**config.mk**
```make
export PLATFORM = asap7
export DESIGN_NAME = pcileech_sysctl
export DESIGN_NICKNAME = d
export VERILOG_FILES = /design/src/rtl/pcileech_sysctl.sv
export SDC_FILE = /design/constraint.sdc
export NUM_CORES = 1
export LEC_CHECK = 0
export BUFFER_PORTS_ARGS = -buffer_cell BUFx2_ASAP7_75t_R
export CAP_MARGIN = 25
export CELL_PAD_IN_SITES_DETAIL_PLACEMENT = 2
export CELL_PAD_IN_SITES_GLOBAL_PLACEMENT = 2
export CORE_MARGIN = 0.75
export CORE_UTILIZATION = 38
export CORNER = TC
export CTS_BUF_LIST = BUFx16f_ASAP7_75t_R
export CTS_CLUSTER_SIZE = 24
export DETAILED_ROUTE_END_ITERATION = 10
export MAX_ROUTING_LAYER = M5
export PLACE_DENSITY = 0.8
export SLEW_MARGIN = 25
export SYNTH_ARGS = -nofsm -noshare
export SYNTH_HDL_FRONTEND = slang
export SYNTH_SLANG_ARGS = --single-unit
```
**constraint.sdc**
```tcl
# times in ps, capacitances in fF
create_clock -name clk -period 480 [get_ports clk]
set_input_delay 96 -clock clk [delete_from_list [all_inputs] [get_ports clk]]
set_output_delay 96 -clock clk [all_outputs]
set_load 3 [all_outputs]
```
**src/rtl/pcileech_sysctl.sv**
```systemverilog
// pcileech_sysctl: reset sequencer, 64-bit tickcount and LED driver.
// Optional button debounce: define PCILEECH_SYSCTL_DEBOUNCE_EN.
//
// Ports:
//   clk, rst_n        clock, async active-low reset
//   btn_rst, btn_inv  async buttons (reset request, LED invert)
//   led_mode          2 bits per LED: off/on/heartbeat/activity
//   led_act           per-LED activity pulses (clk domain)
//   tickcount         free-running cycle counter
//   rst_out/_n        system reset to core, and its inverse
//   led               registered LED drive
module pcileech_sysctl #(
  parameter int NUM_LED         = 3,
  parameter int POR_CYCLES      = 64,
  parameter int BLINK_BIT       = 26,
  parameter int STRETCH_CYCLES  = 1 << 22,
  parameter int DEBOUNCE_CYCLES = 1 << 16
) (
  input  logic                 clk,
  input  logic                 rst_n,
  input  logic                 btn_rst,
  input  logic                 btn_inv,
  input  logic [2*NUM_LED-1:0] led_mode,
  input  logic [NUM_LED-1:0]   led_act,
  output logic [63:0]          tickcount,
  output logic                 rst_out,
  output logic                 rst_out_n,
  output logic [NUM_LED-1:0]   led
);

  localparam int PW = $clog2(POR_CYCLES + 1);
  localparam int SW = $clog2(STRETCH_CYCLES + 1);
  localparam logic [PW-1:0] POR_LAST =
    PW'(POR_CYCLES - 1);
  localparam logic [SW-1:0] S_LOAD =
    SW'(STRETCH_CYCLES);

  typedef enum logic {
    HOLD,
    RUN
  } state_t;

  state_t               state;
  logic [PW-1:0]        por_cnt;
  logic [1:0]           rst_sync;
  logic [1:0]           inv_sync;
  logic                 rst_c;
  logic                 inv_c;
  logic [NUM_LED-1:0]   led_nxt;

  always_ff @(posedge clk or negedge rst_n) begin
    if (!rst_n) begin
      tickcount <= '0;
    end else begin
      tickcount <= tickcount + 64'd1;
    end
  end

  always_ff @(posedge clk or negedge rst_n) begin
    if (!rst_n) begin
      rst_sync <= '0;
      inv_sync <= '0;
    end else begin
      rst_sync <= {rst_sync[0], btn_rst};
      inv_sync <= {inv_sync[0], btn_inv};
    end
  end

`ifdef PCILEECH_SYSCTL_DEBOUNCE_EN
  localparam int DW = $clog2(DEBOUNCE_CYCLES + 1);
  localparam logic [DW-1:0] DB_LAST =
    DW'(DEBOUNCE_CYCLES - 1);

  logic [DW-1:0] rst_db;
  logic [DW-1:0] inv_db;

  // Output flips only after a run of mismatching
  // samples; any agreeing sample restarts the run.
  always_ff @(posedge clk or negedge rst_n) begin
    if (!rst_n) begin
      rst_db <= '0;
      inv_db <= '0;
      rst_c  <= 1'b0;
      inv_c  <= 1'b0;
    end else begin
      if (rst_sync[1] != rst_c) begin
        if (rst_db == DB_LAST) begin
          rst_c  <= rst_sync[1];
          rst_db <= '0;
        end else begin
          rst_db <= rst_db + DW'(1);
        end
      end else begin
        rst_db <= '0;
      end
      if (inv_sync[1] != inv_c) begin
        if (inv_db == DB_LAST) begin
          inv_c  <= inv_sync[1];
          inv_db <= '0;
        end else begin
          inv_db <= inv_db + DW'(1);
        end
      end else begin
        inv_db <= '0;
      end
    end
  end
`else
  assign rst_c = rst_sync[1];
  assign inv_c = inv_sync[1];
`endif

  // A held button pins por_cnt at 0 so release
  // always yields the full hold time.
  always_ff @(posedge clk or negedge rst_n) begin
    if (!rst_n) begin
      state   <= HOLD;
      por_cnt <= '0;
      rst_out <= 1'b1;
    end else begin
      unique case (state)
        HOLD: begin
          if (rst_c) begin
            por_cnt <= '0;
          end else if (por_cnt == POR_LAST) begin
            state   <= RUN;
            rst_out <= 1'b0;
          end else begin
            por_cnt <= por_cnt + PW'(1);
          end
        end
        RUN: begin
          if (rst_c) begin
            state   <= HOLD;
            por_cnt <= '0;
            rst_out <= 1'b1;
          end
        end
      endcase
    end
  end

  assign rst_out_n = ~rst_out;

  for (genvar i = 0; i < NUM_LED; i++) begin : g_led
    logic [SW-1:0] sc;
    logic [1:0]    m;

    assign m = led_mode[2*i +: 2];

    // Reload beats expiry; runs in every mode.
    always_ff @(posedge clk or negedge rst_n) begin
      if (!rst_n) begin
        sc <= '0;
      end else if (led_act[i]) begin
        sc <= S_LOAD;
      end else if (sc != '0) begin
        sc <= sc - SW'(1);
      end
    end

    always_comb begin
      led_nxt[i] = 1'b0;
      unique case (m)
        2'b00: led_nxt[i] = 1'b0;
        2'b01: led_nxt[i] = 1'b1;
        2'b10: led_nxt[i] = tickcount[BLINK_BIT];
        2'b11: led_nxt[i] = |sc;
      endcase
    end
  end

  always_ff @(posedge clk or negedge rst_n) begin
    if (!rst_n) begin
      led <= '0;
    end else begin
      led <= led_nxt ^ {NUM_LED{inv_c}};
    end
  end

endmodule

```
Word-level counts from Yosys, hierarchy flattened
Index checks and enable logic that the tools add are counted.
{"block": "op_classes", "n_addsub": 5, "n_eq_ne": 14, "n_mux": 21, "bitwise": 3, "n_reduce_logical": 14}
{"operator": "$mux W23", "n": 6}
{"operator": "$reduce_bool A23 Y1", "n": 3}
{"operator": "$reduce_or A23 Y1", "n": 3}
{"operator": "$sub A23 B1 Y23 const B", "n": 3}
{"operator": "$add A64 B1 Y64 const B", "n": 1}
{"operator": "$mux W7", "n": 3}
{"operator": "$pmux W7 S2", "n": 1}
{"operator": "$eq A2 B2 Y1 const B", "n": 6}
{"operator": "$pmux W1 S4", "n": 3}
{"operator": "$add A7 B1 Y7 const B", "n": 1}
{"operator": "$eq A7 B6 Y1 const B", "n": 1}
{"operator": "$eq A2 B1 Y1 const B", "n": 3}
{"operator": "$logic_not A2 Y1", "n": 3}
{"operator": "$mux W1", "n": 6}
{"operator": "$reduce_bool A2 Y1", "n": 3}
{"operator": "$ne A2 B2 Y1 const B", "n": 2}
{"operator": "$pmux W1 S2", "n": 2}
{"operator": "$ne A3 B3 Y1 const B", "n": 1}
{"operator": "$reduce_and A3 Y1", "n": 1}
{"operator": "$xor A3 B3 Y3", "n": 1}
{"operator": "$ne A2 B1 Y1 const B", "n": 1}
{"operator": "$not A1 Y1", "n": 2}
{"operator": "$reduce_and A2 Y1", "n": 1}
{"block": "word_totals", "register_bits": 149, "out_inout_bits": 69}

Logic depth before layout (Yosys ltp)
Gate-level depths: netlist of the first run.
{"block": "logic_depth", "depth_word": 4, "ltp_mapped": 8, "mapped_depth_nobuf": 6}

Least setup slack after synthesis of the first run
Ideal clock, no wire load.
{"block": "synth_path", "path_type": "flip-flop to flip-flop", "startpoint": "register tickcount[0]", "endpoint": "register tickcount[52]", "t_arrival_ps": 357.6, "setup_slack_ps": 96.5, "path_stages_with_launch": 9, "n_path_buf": 2, "period_less_slack_ps": 383.5, "cell_sequence": "DFFASRHQNx1 > OR5x1 > BUFx3 > OR4x1 > OR4x1 > BUFx3 > OR3x1 > OR4x1 > AOI21x1"}
{"block": "synth_via", "elab_chain_cells": 1}
{"item": "from (decl)", "line": "25", "source": "output logic [63:0] tickcount,"}
{"item": "from (signal assigned)", "line": "55", "source": "tickcount <= tickcount + 64'd1;"}
{"item": "$add A64 B1 Y64", "line": "55"}
No other way between the ends.
A chain may end at the register's enable or synchronous reset.

Worst setup path in the final report of the first run
{"block": "layout_path", "startpoint": "register tickcount[0]", "endpoint": "register tickcount[62]"}
Same word-level chain as after synthesis.

==> results_tabular.tex, run 1 <==
\begin{tabular}{lr}
\hline
Metric & Value \\
\hline
\multicolumn{2}{l}{\textbf{Route}} \\
\quad Post-DR wirelength/cell & just under 2 um \\
\quad DRC marker count from the first detailed-route iteration & between 100 and 150 \\
\quad Final wirelength & approximately 2.1 mm \\
\quad Vias per cell & 6.75 \\
\quad ANT nets after route & 0 \\
\quad Count of unresolved DRC violations after routing & 0 \\
\quad Routed length on M4 & 98 um \\
\quad First-pass detailed-route iteration total & 3 \\
\quad M2 Routed Length & approximately 900 um \\
\quad DR vias & a little over 7,000 \\
\quad M3 Wirelength & between 1 and 1.5 mm \\
\multicolumn{2}{l}{\textbf{Global routing}} \\
\quad Pin count of the biggest net entering global routing & 63 \\
\quad GRT M4 Usage & roughly 1.8\% \\
\quad Vias in the first global route & about 7,000 \\
\quad First-pass GRT wire length & 3.47 mm \\
\quad Overall global routing resource usage & between 10\% and 20\% \\
\quad M2 usage & between 10\% and 20\% \\
\quad Grt ovf & 0 \\
\quad Busiest layer in global routing & M2 \\
\quad M3 usage & about 16\% \\
\multicolumn{2}{l}{\textbf{Placement}} \\
\quad Estimated wirelength of the detail-placed design & approximately 1.6 mm \\
\quad Port Buf Inserts & 81 \\
\quad Routability Congestion & 0.561 \\
\quad Dpl cells & about 1,000 \\
\multicolumn{2}{l}{\textbf{Clocking}} \\
\quad Clock tree from TritonCTS & built \\
\quad Maximum buffer depth of the clock tree & 2 \\
\quad Hold buffers post-CTS & 0 \\
\quad Post CTS Setup Buffer Count & 0 \\
\quad Clock network latency to the later pin of the worst-skew pair & 61 ps \\
\quad Clock-pin transition on the worst setup and hold timing paths & between 10 and 15 ps \\
\quad Inserted Clock Buffers & 17 \\
\quad Root buffer cell & BUFx16f \\
\quad H-Tree Level Count & 4 \\
\quad Gates resized, CTS repair & 0 \\
\quad \# clock sinks & 149 \\
\multicolumn{2}{l}{\textbf{Worst setup path}} \\
\quad Critical-path maximum fanout & 7 \\
\quad Startpoint class of the critical path & flop \\
\quad CP bufs+invs & 0 \\
\quad Cell-by-cell listing of the critical path & OR5x1, OR4x1, OR4x1, OR3x1, OR4x1, XNOR2x2 \\
\quad Cell with the biggest individual delay on the critical path & DFFASRHQNx1 \\
\quad Crit path DAT & between 400 and 500 ps \\
\quad Reg-to-Reg End & tickcount[62]\$\_DFF\_PN0\_ \\
\quad Startpoint of the most critical setup path & tickcount[0]\$\_DFF\_PN0\_ \\
\quad Crit end category & flop \\
\quad Critical path type & flop to flop \\
\quad FF-to-FF Start & tickcount[0]\$\_DFF\_PN0\_ \\
\quad Endpoint required time on the critical path & between 500 and 600 ps \\
\quad Family with the most delay on the worst path & simple AND/OR/NAND/NOR gates \\
\quad Slowest Stage Delay on Critical Path & $\sim$74 ps \\
\quad R2r setup slk & around 50 ps \\
\quad Depth of the worst register-to-register path & 6 \\
\quad Most Frequent Cell on Critical Path & OR4x1 \\
\multicolumn{2}{l}{\textbf{Logic synthesis}} \\
\quad Share of flip-flops with an asynchronous set or reset & between 90\% and 100\% \\
\quad Number of distinct standard cells referenced by the synthesized netlist & 26 \\
\quad Mapped Area & approximately 110 um\^{}2 \\
\quad Cells after Synth & $\sim$690 \\
\quad Share of the yosys chip area belonging to registers & roughly half \\
\quad Synthesized flop and latch total & 149 \\
\quad Syn Area/Cell & between 0.15 and 0.2 um\^{}2 \\
\quad Most instantiated flip-flop cell in the synthesis netlist & DFFASRHQNx1 \\
\quad Number of warning messages in the yosys log & 1 \\
\multicolumn{2}{l}{\textbf{STA}} \\
\quad Fmax achieved & roughly 2300 MHz \\
\quad Post-route minimum period & roughly 430 ps \\
\quad \# setup viols final & 0 \\
\quad Max-slew headroom & 41.6\% \\
\quad Count of pins over their slew limit & 0 \\
\quad Worst-case clock skew & approximately 6.2 ps \\
\quad Hold violation count in the final report & 0 \\
\quad Worst slew pin tran & between 150 and 200 ps \\
\quad Total negative slack & 0 ps \\
\quad Unrepaired setup endpoints after global routing & false \\
\quad Tcrit/Tclk final & around nine tenths \\
\multicolumn{2}{l}{\textbf{Power and ir drop}} \\
\quad Overall Power & 1250 uW \\
\quad Power density normalized to cell area & about 9500 nW/um\^{}2 \\
\quad Leakage power summed over all cells & approximately 0.098 uW \\
\quad Worst voltage drop across the vdd grid & roughly 0.0047 V \\
\multicolumn{2}{l}{\textbf{Worst hold path}} \\
\quad Capture endpoint of the worst hold path & inv\_sync[0]\$\_DFF\_PN0\_ \\
\quad Cell depth of the worst min-delay path & 1 \\
\quad Source of the worst hold timing path & btn\_inv \\
\quad Worst min path class & input pin to flop \\
\multicolumn{2}{l}{\textbf{Layout}} \\
\quad Cell Count, Final, Fillers Out & 1,064 \\
\quad Antenna cell count & 0 \\
\quad Util after Layout & between 40 and 50\% \\
\quad Layout Area Growth over Synthesis & 20.4\% \\
\quad Most used cells in the layout excluding fill and tap cells & DFFASRHQNx1, TIEHIx1, INVx1 \\
\quad Fraction of final layout cells sized beyond drive strength 1 & 31.2\% \\
\quad Number of filler cells placed in the layout & roughly 1,700 \\
\quad Number of nets in the layout & 940 \\
\multicolumn{2}{l}{\textbf{Floorplanning}} \\
\quad Top-Level Pins & 82 \\
\quad Die ar. & roughly 340 um\^{}2 \\
\quad Cell row count & 62 \\
\quad Core region area & 283 um\^{}2 \\
\quad Starting density of the core & roughly two fifths \\
\quad Die width & roughly 18 um \\
\quad Die Span Y & between 15 and 20 um \\
\multicolumn{2}{l}{\textbf{Status}} \\
\quad Result of the run & finished, final reports clean \\
\multicolumn{2}{l}{\textbf{Job}} \\
\quad Number of max-capacitance violations reported & 0 \\
\hline
\end{tabular}
per-stage QoR:
step	worst slack (ps)	hold WS [ps]	instance area (um^2)
after floorplan	96.5	46.6	115
after global placement	62.7	46.7	124
final	50.1	36.3	131
after CTS	51.2	33.9	131
after global routing	39.0	33.1	131
after detailed placement	56.9	47.3	124
registers in the layout (all words and copies together), names as in the netlist:
name	flops
rst_sync	2
por_cnt	7
led	3
inv_sync	2
state	1
tickcount	64
rst_out	1
g_led.sc	69
worst max-delay path by stage:
stage / end / slack [ps] / cells past startpoint
global placement: tickcount[62]$_DFF_PN0_ / 63 / 6
global route: tickcount[62]$_DFF_PN0_ / 39 / 6
finish: tickcount[62]$_DFF_PN0_ / 50 / 6
CTS: tickcount[62]$_DFF_PN0_ / 51 / 6
detailed placement: tickcount[62]$_DFF_PN0_ / 57 / 6
floorplan: tickcount[52]$_DFF_PN0_ / 96 / 8
worst reg2reg max path: cells and delay by family, from the launching register on:
kind          cells  stage delay (ps)
xor+xnor          1               30
simple gates      5              307
flops             1               74
logic make-up (layout without fill, tap and decap cells):
logic type / Yosys count / count (layout) / synth area share (%)
AND/OR/NAND/NOR: 262 / 262 / 22.9
flip-flops: 149 / 149 / 51.8
AO/OA/AOI/OAI: 105 / 105 / 10.4
buffers and inverters: 102 / 205 / 4.49
XOR/XNOR: 70 / 70 / 10.3
other: 1 / 149 / 0.0401
Yosys cell counts (12+ instances only):
cell / n / area (um^2)
AND2x2: 59 / 5.16
AND3x1: 40 / 3.50
AND4x1: 27 / 2.76
AO21x1: 16 / 1.40
AOI21x1: 38 / 4.43
BUFx2: 12 / 0.875
DFFASRHQNx1: 149 / 56.5
INVx1: 88 / 3.85
NAND2x1: 18 / 1.57
NOR2x1: 17 / 1.49
OA21x2: 31 / 3.16
OAI21x1: 14 / 1.63
OR3x1: 30 / 2.62
OR4x1: 30 / 3.06
OR5x1: 13 / 1.52
XNOR2x2: 61 / 9.78
power by group:
group          total [uW]  internal (uW)  switching, uW
logic                 402            225            177
clock network         433            257            176
registers             414            339           75.2
total                1250            821            428
final cells by class:
class	instances	area, um^2	share of cell area [%]
Clock inverter	15	1.31	1.00
Inverter	88	3.85	2.93
Tap cell	124	3.62	2.76
Clock buffer	17	5.45	4.16
Tie cell	149	6.52	4.97
Multi-Input combinational cell	437	47.6	36.3
Timing Repair Buffer	85	6.40	4.88
Sequential cell	149	56.5	43.0
layer usage:
layer | vias to the layer above | share of wire (%)
M1 | 2671 | -
M2 | 4210 | 43
M3 | 242 | 50
M4 | 55 | 4.6
M5 | 0 | 2.2
M6 | 0 | 0
M7 | - | 0
No activity file was read; power rests on OpenSTA's default activity.
==> run 2: changes to the inputs <==
==> constraint.sdc (replaced) <==
# times in ps, capacitances in fF
create_clock -name clk -period 404 [get_ports clk]
set_input_delay 80.8 -clock clk [delete_from_list [all_inputs] [get_ports clk]]
set_output_delay 80.8 -clock clk [all_outputs]
set_load 3 [all_outputs]
==> run 2 against run 1 <==
  * Via count up 0.40%
  * Setup slack got worse by 34 ps
  * First-iteration DRC count shrank 21%
  * Highest routed layer unchanged
  * Register-to-register slack worse by 34 ps
  * Sequential share of layout area decreased by 0.78 points
  * Hold slack lost 15 ps
  * Combinational power up 19%
  * Sequential power is 19% higher
  * Critical path depth unchanged
==> results_tabular.tex, run 2 (same netlist as run 1, synthesis figures left out) <==
\begin{tabular}{lr}
\hline
Metric & Value \\
\hline
\multicolumn{2}{l}{\textbf{Placement}} \\
\quad Port Buf Inserts & 81 (unchanged) \\
\quad Estimated wirelength of the detail-placed design & 1.63 mm (+4.5\%) \\
\quad Dpl cells & 1,050 (+1.7\%) \\
\quad Routability Congestion & 0.568 (+1.2\%) \\
\quad Pre-CTS setup slack & 19.4 ps (-37.5 ps) \\
\multicolumn{2}{l}{\textbf{STA}} \\
\quad Worst slew pin tran & 161 ps (-26.0 ps) \\
\quad PnR worst setup slack & 16.1 ps (-33.9 ps) \\
\quad Total negative slack & 0 ps (unchanged) \\
\quad Unrepaired setup endpoints after global routing & false \\
\quad Post-route minimum period & 388 ps (-42.1 ps) \\
\quad Count of pins over their slew limit & 0 (unchanged) \\
\quad Worst-case clock skew & 6.54 ps (+0.293 ps) \\
\quad Fmax achieved & 2580 MHz (+11\%) \\
\quad \# setup viols final & 0 (unchanged) \\
\quad Hold violation count in the final report & 0 (unchanged) \\
\quad Hold Worst Slack & 21.3 ps (-15.0 ps) \\
\quad Max-slew headroom & 49.7\% (+8.1 points) \\
\quad Tcrit/Tclk final & 96.0\% (+6.4 points) \\
\multicolumn{2}{l}{\textbf{Worst setup path}} \\
\quad Most Frequent Cell on Critical Path & OR4x1 \\
\quad Critical path type & flop to flop \\
\quad Startpoint class of the critical path & flop \\
\quad Crit end category & flop \\
\quad Depth of the worst register-to-register path & 6 (unchanged) \\
\quad Slowest Stage Delay on Critical Path & 70 ps (-3 ps) \\
\quad Reg-to-Reg End & tickcount[62]\$\_DFF\_PN0\_ \\
\quad Endpoint required time on the critical path & 444 ps (-75 ps) \\
\quad Crit path DAT & 428 ps (-42 ps) \\
\quad FF-to-FF Start & tickcount[28]\$\_DFF\_PN0\_ \\
\quad Cell-by-cell listing of the critical path & OR4x1, OR5x1, OR4x1, OR3x1, OR4x1, XNOR2x2 \\
\quad Cell with the biggest individual delay on the critical path & DFFASRHQNx1 \\
\quad Critical-path maximum fanout & 7 (unchanged) \\
\quad R2r setup slk & 16 ps (-34 ps) \\
\multicolumn{2}{l}{\textbf{Global routing}} \\
\quad Grt ovf & 0 (unchanged) \\
\quad Pin count of the biggest net entering global routing & 46 (-27\%) \\
\quad Overall global routing resource usage & 10.7\% (+0.50 points) \\
\quad Vias in the first global route & 7,227 (+3.9\%) \\
\quad First-pass GRT wire length & 3.65 mm (+5.0\%) \\
\multicolumn{2}{l}{\textbf{Layout}} \\
\quad Util after Layout & 47.2\% (+0.85 points) \\
\quad Antenna cell count & 0 (unchanged) \\
\quad Biggest regs & g\_led.sc x69, tickcount x64, por\_cnt x7 \\
\quad Most used cells in the layout excluding fill and tap cells & DFFASRHQNx1, TIEHIx1, INVx1 \\
\quad Number of flip-flops under the largest register name & 69 (unchanged) \\
\quad Fraction of final layout cells sized beyond drive strength 1 & 32.5\% (+1.3 points) \\
\quad Number of nets in the layout & 958 (+1.9\%) \\
\quad Top reg by flops & g\_led.sc \\
\quad Cell Count, Final, Fillers Out & 1,082 (+1.7\%) \\
\quad Layout Area Growth over Synthesis & 22.6\% \\
\multicolumn{2}{l}{\textbf{Route}} \\
\quad First-pass detailed-route iteration total & 3 (unchanged) \\
\quad ANT nets after route & 0 (unchanged) \\
\quad Count of unresolved DRC violations after routing & 0 (unchanged) \\
\quad Post-DR wirelength/cell & 2.04 um (+2.9\%) \\
\quad DR vias & 7,207 (+0.40\%) \\
\quad Final wirelength & 2.21 mm (+4.7\%) \\
\quad Vias per cell & 6.66 (-1.3\%) \\
\quad DRC marker count from the first detailed-route iteration & 114 (-21\%) \\
\multicolumn{2}{l}{\textbf{Job}} \\
\quad Number of max-capacitance violations reported & 0 (unchanged) \\
\multicolumn{2}{l}{\textbf{Floorplanning}} \\
\quad Die Span Y & 18.4 um (unchanged) \\
\quad Top-Level Pins & 82 (unchanged) \\
\quad Core region area & 283 um\^{}2 (unchanged) \\
\quad Die ar. & 340 um\^{}2 (unchanged) \\
\quad Starting density of the core & 38.5\% (unchanged) \\
\quad Cell row count & 62 (unchanged) \\
\quad Die width & 18.4 um (unchanged) \\
\multicolumn{2}{l}{\textbf{Clocking}} \\
\quad Clock-pin transition on the worst setup and hold timing paths & 13 ps (about the same) \\
\quad Maximum buffer depth of the clock tree & 2 (unchanged) \\
\quad Gates resized, CTS repair & 0 (unchanged) \\
\quad Clock network latency to the later pin of the worst-skew pair & 62 ps (about the same) \\
\quad Clock tree from TritonCTS & built \\
\quad Root buffer cell & BUFx16f \\
\quad H-Tree Level Count & 4 (unchanged) \\
\quad Inserted Clock Buffers & 17 (unchanged) \\
\quad \# clock sinks & 149 (unchanged) \\
\quad Post CTS Setup Buffer Count & 0 (unchanged) \\
\quad Hold buffers post-CTS & 0 (unchanged) \\
\multicolumn{2}{l}{\textbf{Power and ir drop}} \\
\quad Leakage power summed over all cells & 0.102 uW (+3.9\%) \\
\quad Worst voltage drop across the vdd grid & 0.00485 V (+3.6\%) \\
\quad Power density normalized to cell area & 11,200 nW/um\^{}2 (+18\%) \\
\multicolumn{2}{l}{\textbf{Worst hold path}} \\
\quad Source of the worst hold timing path & btn\_inv \\
\quad Worst min path class & input pin to flop \\
\quad Cell depth of the worst min-delay path & 1 (unchanged) \\
\quad Capture endpoint of the worst hold path & inv\_sync[0]\$\_DFF\_PN0\_ \\
\multicolumn{2}{l}{\textbf{Status}} \\
\quad Result of the run & finished, final reports clean \\
\hline
\end{tabular}
-- run 2: worst max path at each step --
stage,from,endpoint,slack (ps),cells after the start
2_1_floorplan,tickcount[0]$_DFF_PN0_,tickcount[52]$_DFF_PN0_,20,8
3_3_place_gp,tickcount[28]$_DFF_PN0_,tickcount[62]$_DFF_PN0_,27,6
3_5_place_dp,tickcount[28]$_DFF_PN0_,tickcount[62]$_DFF_PN0_,19,6
4_1_cts,tickcount[28]$_DFF_PN0_,tickcount[62]$_DFF_PN0_,13,6
5_1_grt,tickcount[7]$_DFF_PN0_,tickcount[62]$_DFF_PN0_,6,6
6_report,tickcount[28]$_DFF_PN0_,tickcount[62]$_DFF_PN0_,16,6
-- run 2: metrics by stage --
stage               total power [uW]  area (um^2)
finish                          1500          134
global route                    1550          134
CTS                             1510          134
detailed placement               972          126
global placement                 967          126
floorplan                        920          115
-- run 2: critical path, delay by kind of cell, from the launching register on --
kind | cells | cell delay [ps]
flops | 1 | 70
xor+xnor | 1 | 30
simple gates | 5 | 266
-- run 2: routing by layer --
layer	part of all wire, %	GRT usage, %	routed length [um]
M2	41	18.4	915
M3	51	17.3	1140
M4	5.0	2.24	110
M5	2.1	2.01	47
M6	0	-	0
M7	0	-	0
-- run 2: cell type report --
class,instances,area [um^2]
Multi-Input combinational cell,437,47.6
Sequential cell,149,56.5
Tap cell,124,3.62
Tie cell,149,6.52
Fill cell,1728,149
Timing Repair Buffer,103,7.98
Clock inverter,15,2.14
Clock buffer,17,5.45
Inverter,88,3.85
-- run 2: where the power goes --
group | switching, uW | internal (uW) | total [uW] | leakage [uW]
logic | 210 | 268 | 478 | 0.0688
clock network | 222 | 310 | 531 | 0.0105
registers | 88.5 | 402 | 491 | 0.0223
total | 520 | 979 | 1500 | 0.102
==> run 3: changes to the inputs <==
--- a/config.mk
+++ b/config.mk
@@ -5,7 +5,7 @@
 export SDC_FILE = /design/constraint.sdc
 export NUM_CORES = 1
 export LEC_CHECK = 0
-export BUFFER_PORTS_ARGS = -buffer_cell BUFx2_ASAP7_75t_R
+export BUFFER_PORTS_ARGS = -buffer_cell BUFx4_ASAP7_75t_R
 export CAP_MARGIN = 25
 export CELL_PAD_IN_SITES_DETAIL_PLACEMENT = 2
 export CELL_PAD_IN_SITES_GLOBAL_PLACEMENT = 2
==> constraint.sdc (replaced) <==
# times in ps, capacitances in fF
create_clock -name clk -period 460 [get_ports clk]
set_input_delay 92 -clock clk [delete_from_list [all_inputs] [get_ports clk]]
set_output_delay 92 -clock clk [all_outputs]
set_load 3 [all_outputs]
==> run 3 against run 2 <==
  * Via count decreased by 2.2%
  * Clock power is 17% lower
  * Hold slack better by 14 ps
  * Largest power group unchanged
  * Fmax decreased by 6.0%
  * Largest cell class unchanged
==> results_tabular.tex, run 3 (same netlist as run 1, synthesis figures left out) <==
\begin{tabular}{lr}
\hline
Metric & Value \\
\hline
\multicolumn{2}{l}{\textbf{STA}} \\
\quad Worst slew pin tran & 176 ps (+15.2 ps) \\
\quad Max-slew headroom & 45.0\% (-4.8 points) \\
\quad Count of pins over their slew limit & 0 (unchanged) \\
\quad Unrepaired setup endpoints after global routing & false \\
\quad Post-route minimum period & 413 ps (+25.0 ps) \\
\quad Hold Worst Slack & 35.7 ps (+14.4 ps) \\
\quad \# setup viols final & 0 (unchanged) \\
\quad Total negative slack & 0 ps (unchanged) \\
\quad Hold violation count in the final report & 0 (unchanged) \\
\quad Fmax achieved & 2420 MHz (-6.0\%) \\
\quad Worst-case clock skew & 13.2 ps (+6.63 ps) \\
\quad Tcrit/Tclk final & 89.7\% (-6.3 points) \\
\multicolumn{2}{l}{\textbf{Route}} \\
\quad ANT nets after route & 0 (unchanged) \\
\quad Post-DR wirelength/cell & 1.96 um (-4.0\%) \\
\quad Count of unresolved DRC violations after routing & 0 (unchanged) \\
\quad DR vias & 7,052 (-2.2\%) \\
\quad Final wirelength & 2.08 mm (-5.7\%) \\
\quad Vias per cell & 6.63 (-0.40\%) \\
\quad First-pass detailed-route iteration total & 3 (unchanged) \\
\quad DRC marker count from the first detailed-route iteration & 173 (+52\%) \\
\multicolumn{2}{l}{\textbf{Clocking}} \\
\quad Post CTS Setup Buffer Count & 0 (unchanged) \\
\quad Clock network latency to the later pin of the worst-skew pair & 66 ps (+4 ps) \\
\quad \# clock sinks & 149 (unchanged) \\
\quad Clock tree from TritonCTS & built \\
\quad Maximum buffer depth of the clock tree & 2 (unchanged) \\
\quad Gates resized, CTS repair & 0 (unchanged) \\
\quad Inserted Clock Buffers & 17 (unchanged) \\
\quad H-Tree Level Count & 4 (unchanged) \\
\quad Clock-pin transition on the worst setup and hold timing paths & 12 ps (about the same) \\
\quad Hold buffers post-CTS & 0 (unchanged) \\
\quad Root buffer cell & BUFx16f \\
\multicolumn{2}{l}{\textbf{Worst setup path}} \\
\quad Startpoint class of the critical path & flop \\
\quad Critical path type & flop to flop \\
\quad Critical-path maximum fanout & 7 (unchanged) \\
\quad Endpoint required time on the critical path & 498 ps (+54 ps) \\
\quad Crit path DAT & 451 ps (+23 ps) \\
\quad Depth of the worst register-to-register path & 6 (unchanged) \\
\quad Crit end category & flop \\
\multicolumn{2}{l}{\textbf{Global routing}} \\
\quad Grt ovf & 0 (unchanged) \\
\quad Vias in the first global route & 7,059 (-2.3\%) \\
\quad Pin count of the biggest net entering global routing & 53 (+15\%) \\
\quad First-pass GRT wire length & 3.46 mm (-5.0\%) \\
\quad Overall global routing resource usage & 10.1\% (-0.58 points) \\
\multicolumn{2}{l}{\textbf{Floorplanning}} \\
\quad Cell row count & 62 (unchanged) \\
\quad Top-Level Pins & 82 (unchanged) \\
\quad Die width & 18.4 um (unchanged) \\
\quad Starting density of the core & 38.5\% (unchanged) \\
\quad Die Span Y & 18.4 um (unchanged) \\
\quad Core region area & 283 um\^{}2 (unchanged) \\
\quad Die ar. & 340 um\^{}2 (unchanged) \\
\multicolumn{2}{l}{\textbf{Worst hold path}} \\
\quad Worst min path class & input pin to flop \\
\quad Cell depth of the worst min-delay path & 1 (unchanged) \\
\multicolumn{2}{l}{\textbf{Layout}} \\
\quad Number of nets in the layout & 941 (-1.8\%) \\
\quad Fraction of final layout cells sized beyond drive strength 1 & 31.1\% (-1.4 points) \\
\quad Most used cells in the layout excluding fill and tap cells & DFFASRHQNx1, TIEHIx1, INVx1 \\
\quad Antenna cell count & 0 (unchanged) \\
\quad Number of flip-flops under the largest register name & 69 (unchanged) \\
\quad Layout Area Growth over Synthesis & 22.4\% \\
\quad Biggest regs & g\_led.sc x69, tickcount x64, por\_cnt x7 \\
\quad Top reg by flops & g\_led.sc \\
\multicolumn{2}{l}{\textbf{Job}} \\
\quad Number of max-capacitance violations reported & 0 (unchanged) \\
\multicolumn{2}{l}{\textbf{Status}} \\
\quad Result of the run & finished, final reports clean \\
\multicolumn{2}{l}{\textbf{Power and ir drop}} \\
\quad Power density normalized to cell area & 9660 nW/um\^{}2 (-14\%) \\
\quad Overall Power & 1290 uW (-14\%) \\
\quad Worst voltage drop across the vdd grid & 0.00398 V (-18\%) \\
\quad Leakage power summed over all cells & 0.105 uW (+3.3\%) \\
\multicolumn{2}{l}{\textbf{Placement}} \\
\quad Port Buf Inserts & 81 (unchanged) \\
\quad Estimated wirelength of the detail-placed design & 1.54 mm (-5.4\%) \\
\quad Routability Congestion & 0.554 (-2.5\%) \\
\hline
\end{tabular}
==> run 3: layout make-up <==
class / instances / area [um^2]
flip-flops and latches: 149 / 56.5
well taps: 124 / 3.62
repair buffers: 86 / 8.88
inverters: 88 / 3.85
fillers: 1759 / 150
multi-input cells: 437 / 47.6
clock buffers: 17 / 5.45
clock inverters: 13 / 1.05
tie cells: 149 / 6.52
==> run 3: power breakdown <==
part	internal, uW	switching [uW]
combinational	236	183
sequential	354	77.6
clock	264	175
total	853	436
==> run 3: worst paths after layout <==
kind                                         start                          to  slack (ps)
max                        tickcount[27]$_DFF_PN0_     tickcount[62]$_DFF_PN0_          47
min                                        btn_inv       inv_sync[0]$_DFF_PN0_          36
max reg2reg                tickcount[27]$_DFF_PN0_     tickcount[62]$_DFF_PN0_          47
min reg2reg                  rst_sync[0]$_DFF_PN0_       rst_sync[1]$_DFF_PN0_          46
max in group asynchronous                    rst_n  g_led[1].sc[4]$_DFFE_PN0P_         298
min in group asynchronous                    rst_n  g_led[0].sc[9]$_DFFE_PN0P_          43
==> run 3: critical path, cell delays in order (launching register included) <==
cell and delay (ps):
DFFASRHQNx1 78, OR4x1 57, OR5x1 51, OR4x1 62, OR3x1 59, OR4x1 46
XNOR2x2 30
==> run 3: per-layer routing <==
| metal | wire [um] | global-route usage, % | vias to the layer above |
|---|---|---|---|
| M5 | 51 | 2.20 | 0 |
| M3 | 1040 | 15.8 | 235 |
| M7 | 0 | - | - |
| M4 | 102 | 1.94 | 57 |
| M6 | 0 | - | 0 |
| M2 | 886 | 18.0 | 4089 |
| M1 | - | - | 2671 |
==> run 3: metrics by stage <==
stage / cell area (um^2) / worst slack, ps / utilization [%] / instances
floorplan: 115 / 76.5 / - / 837
detailed placement: 127 / 59.7 / 44.9 / 1033
finish: 133 / 47.2 / 47.2 / 1063
global placement: 127 / 65.5 / 44.9 / 1033
CTS: 133 / 54.4 / 47.2 / 1063
global route: 133 / 37.0 / 47.2 / 1063
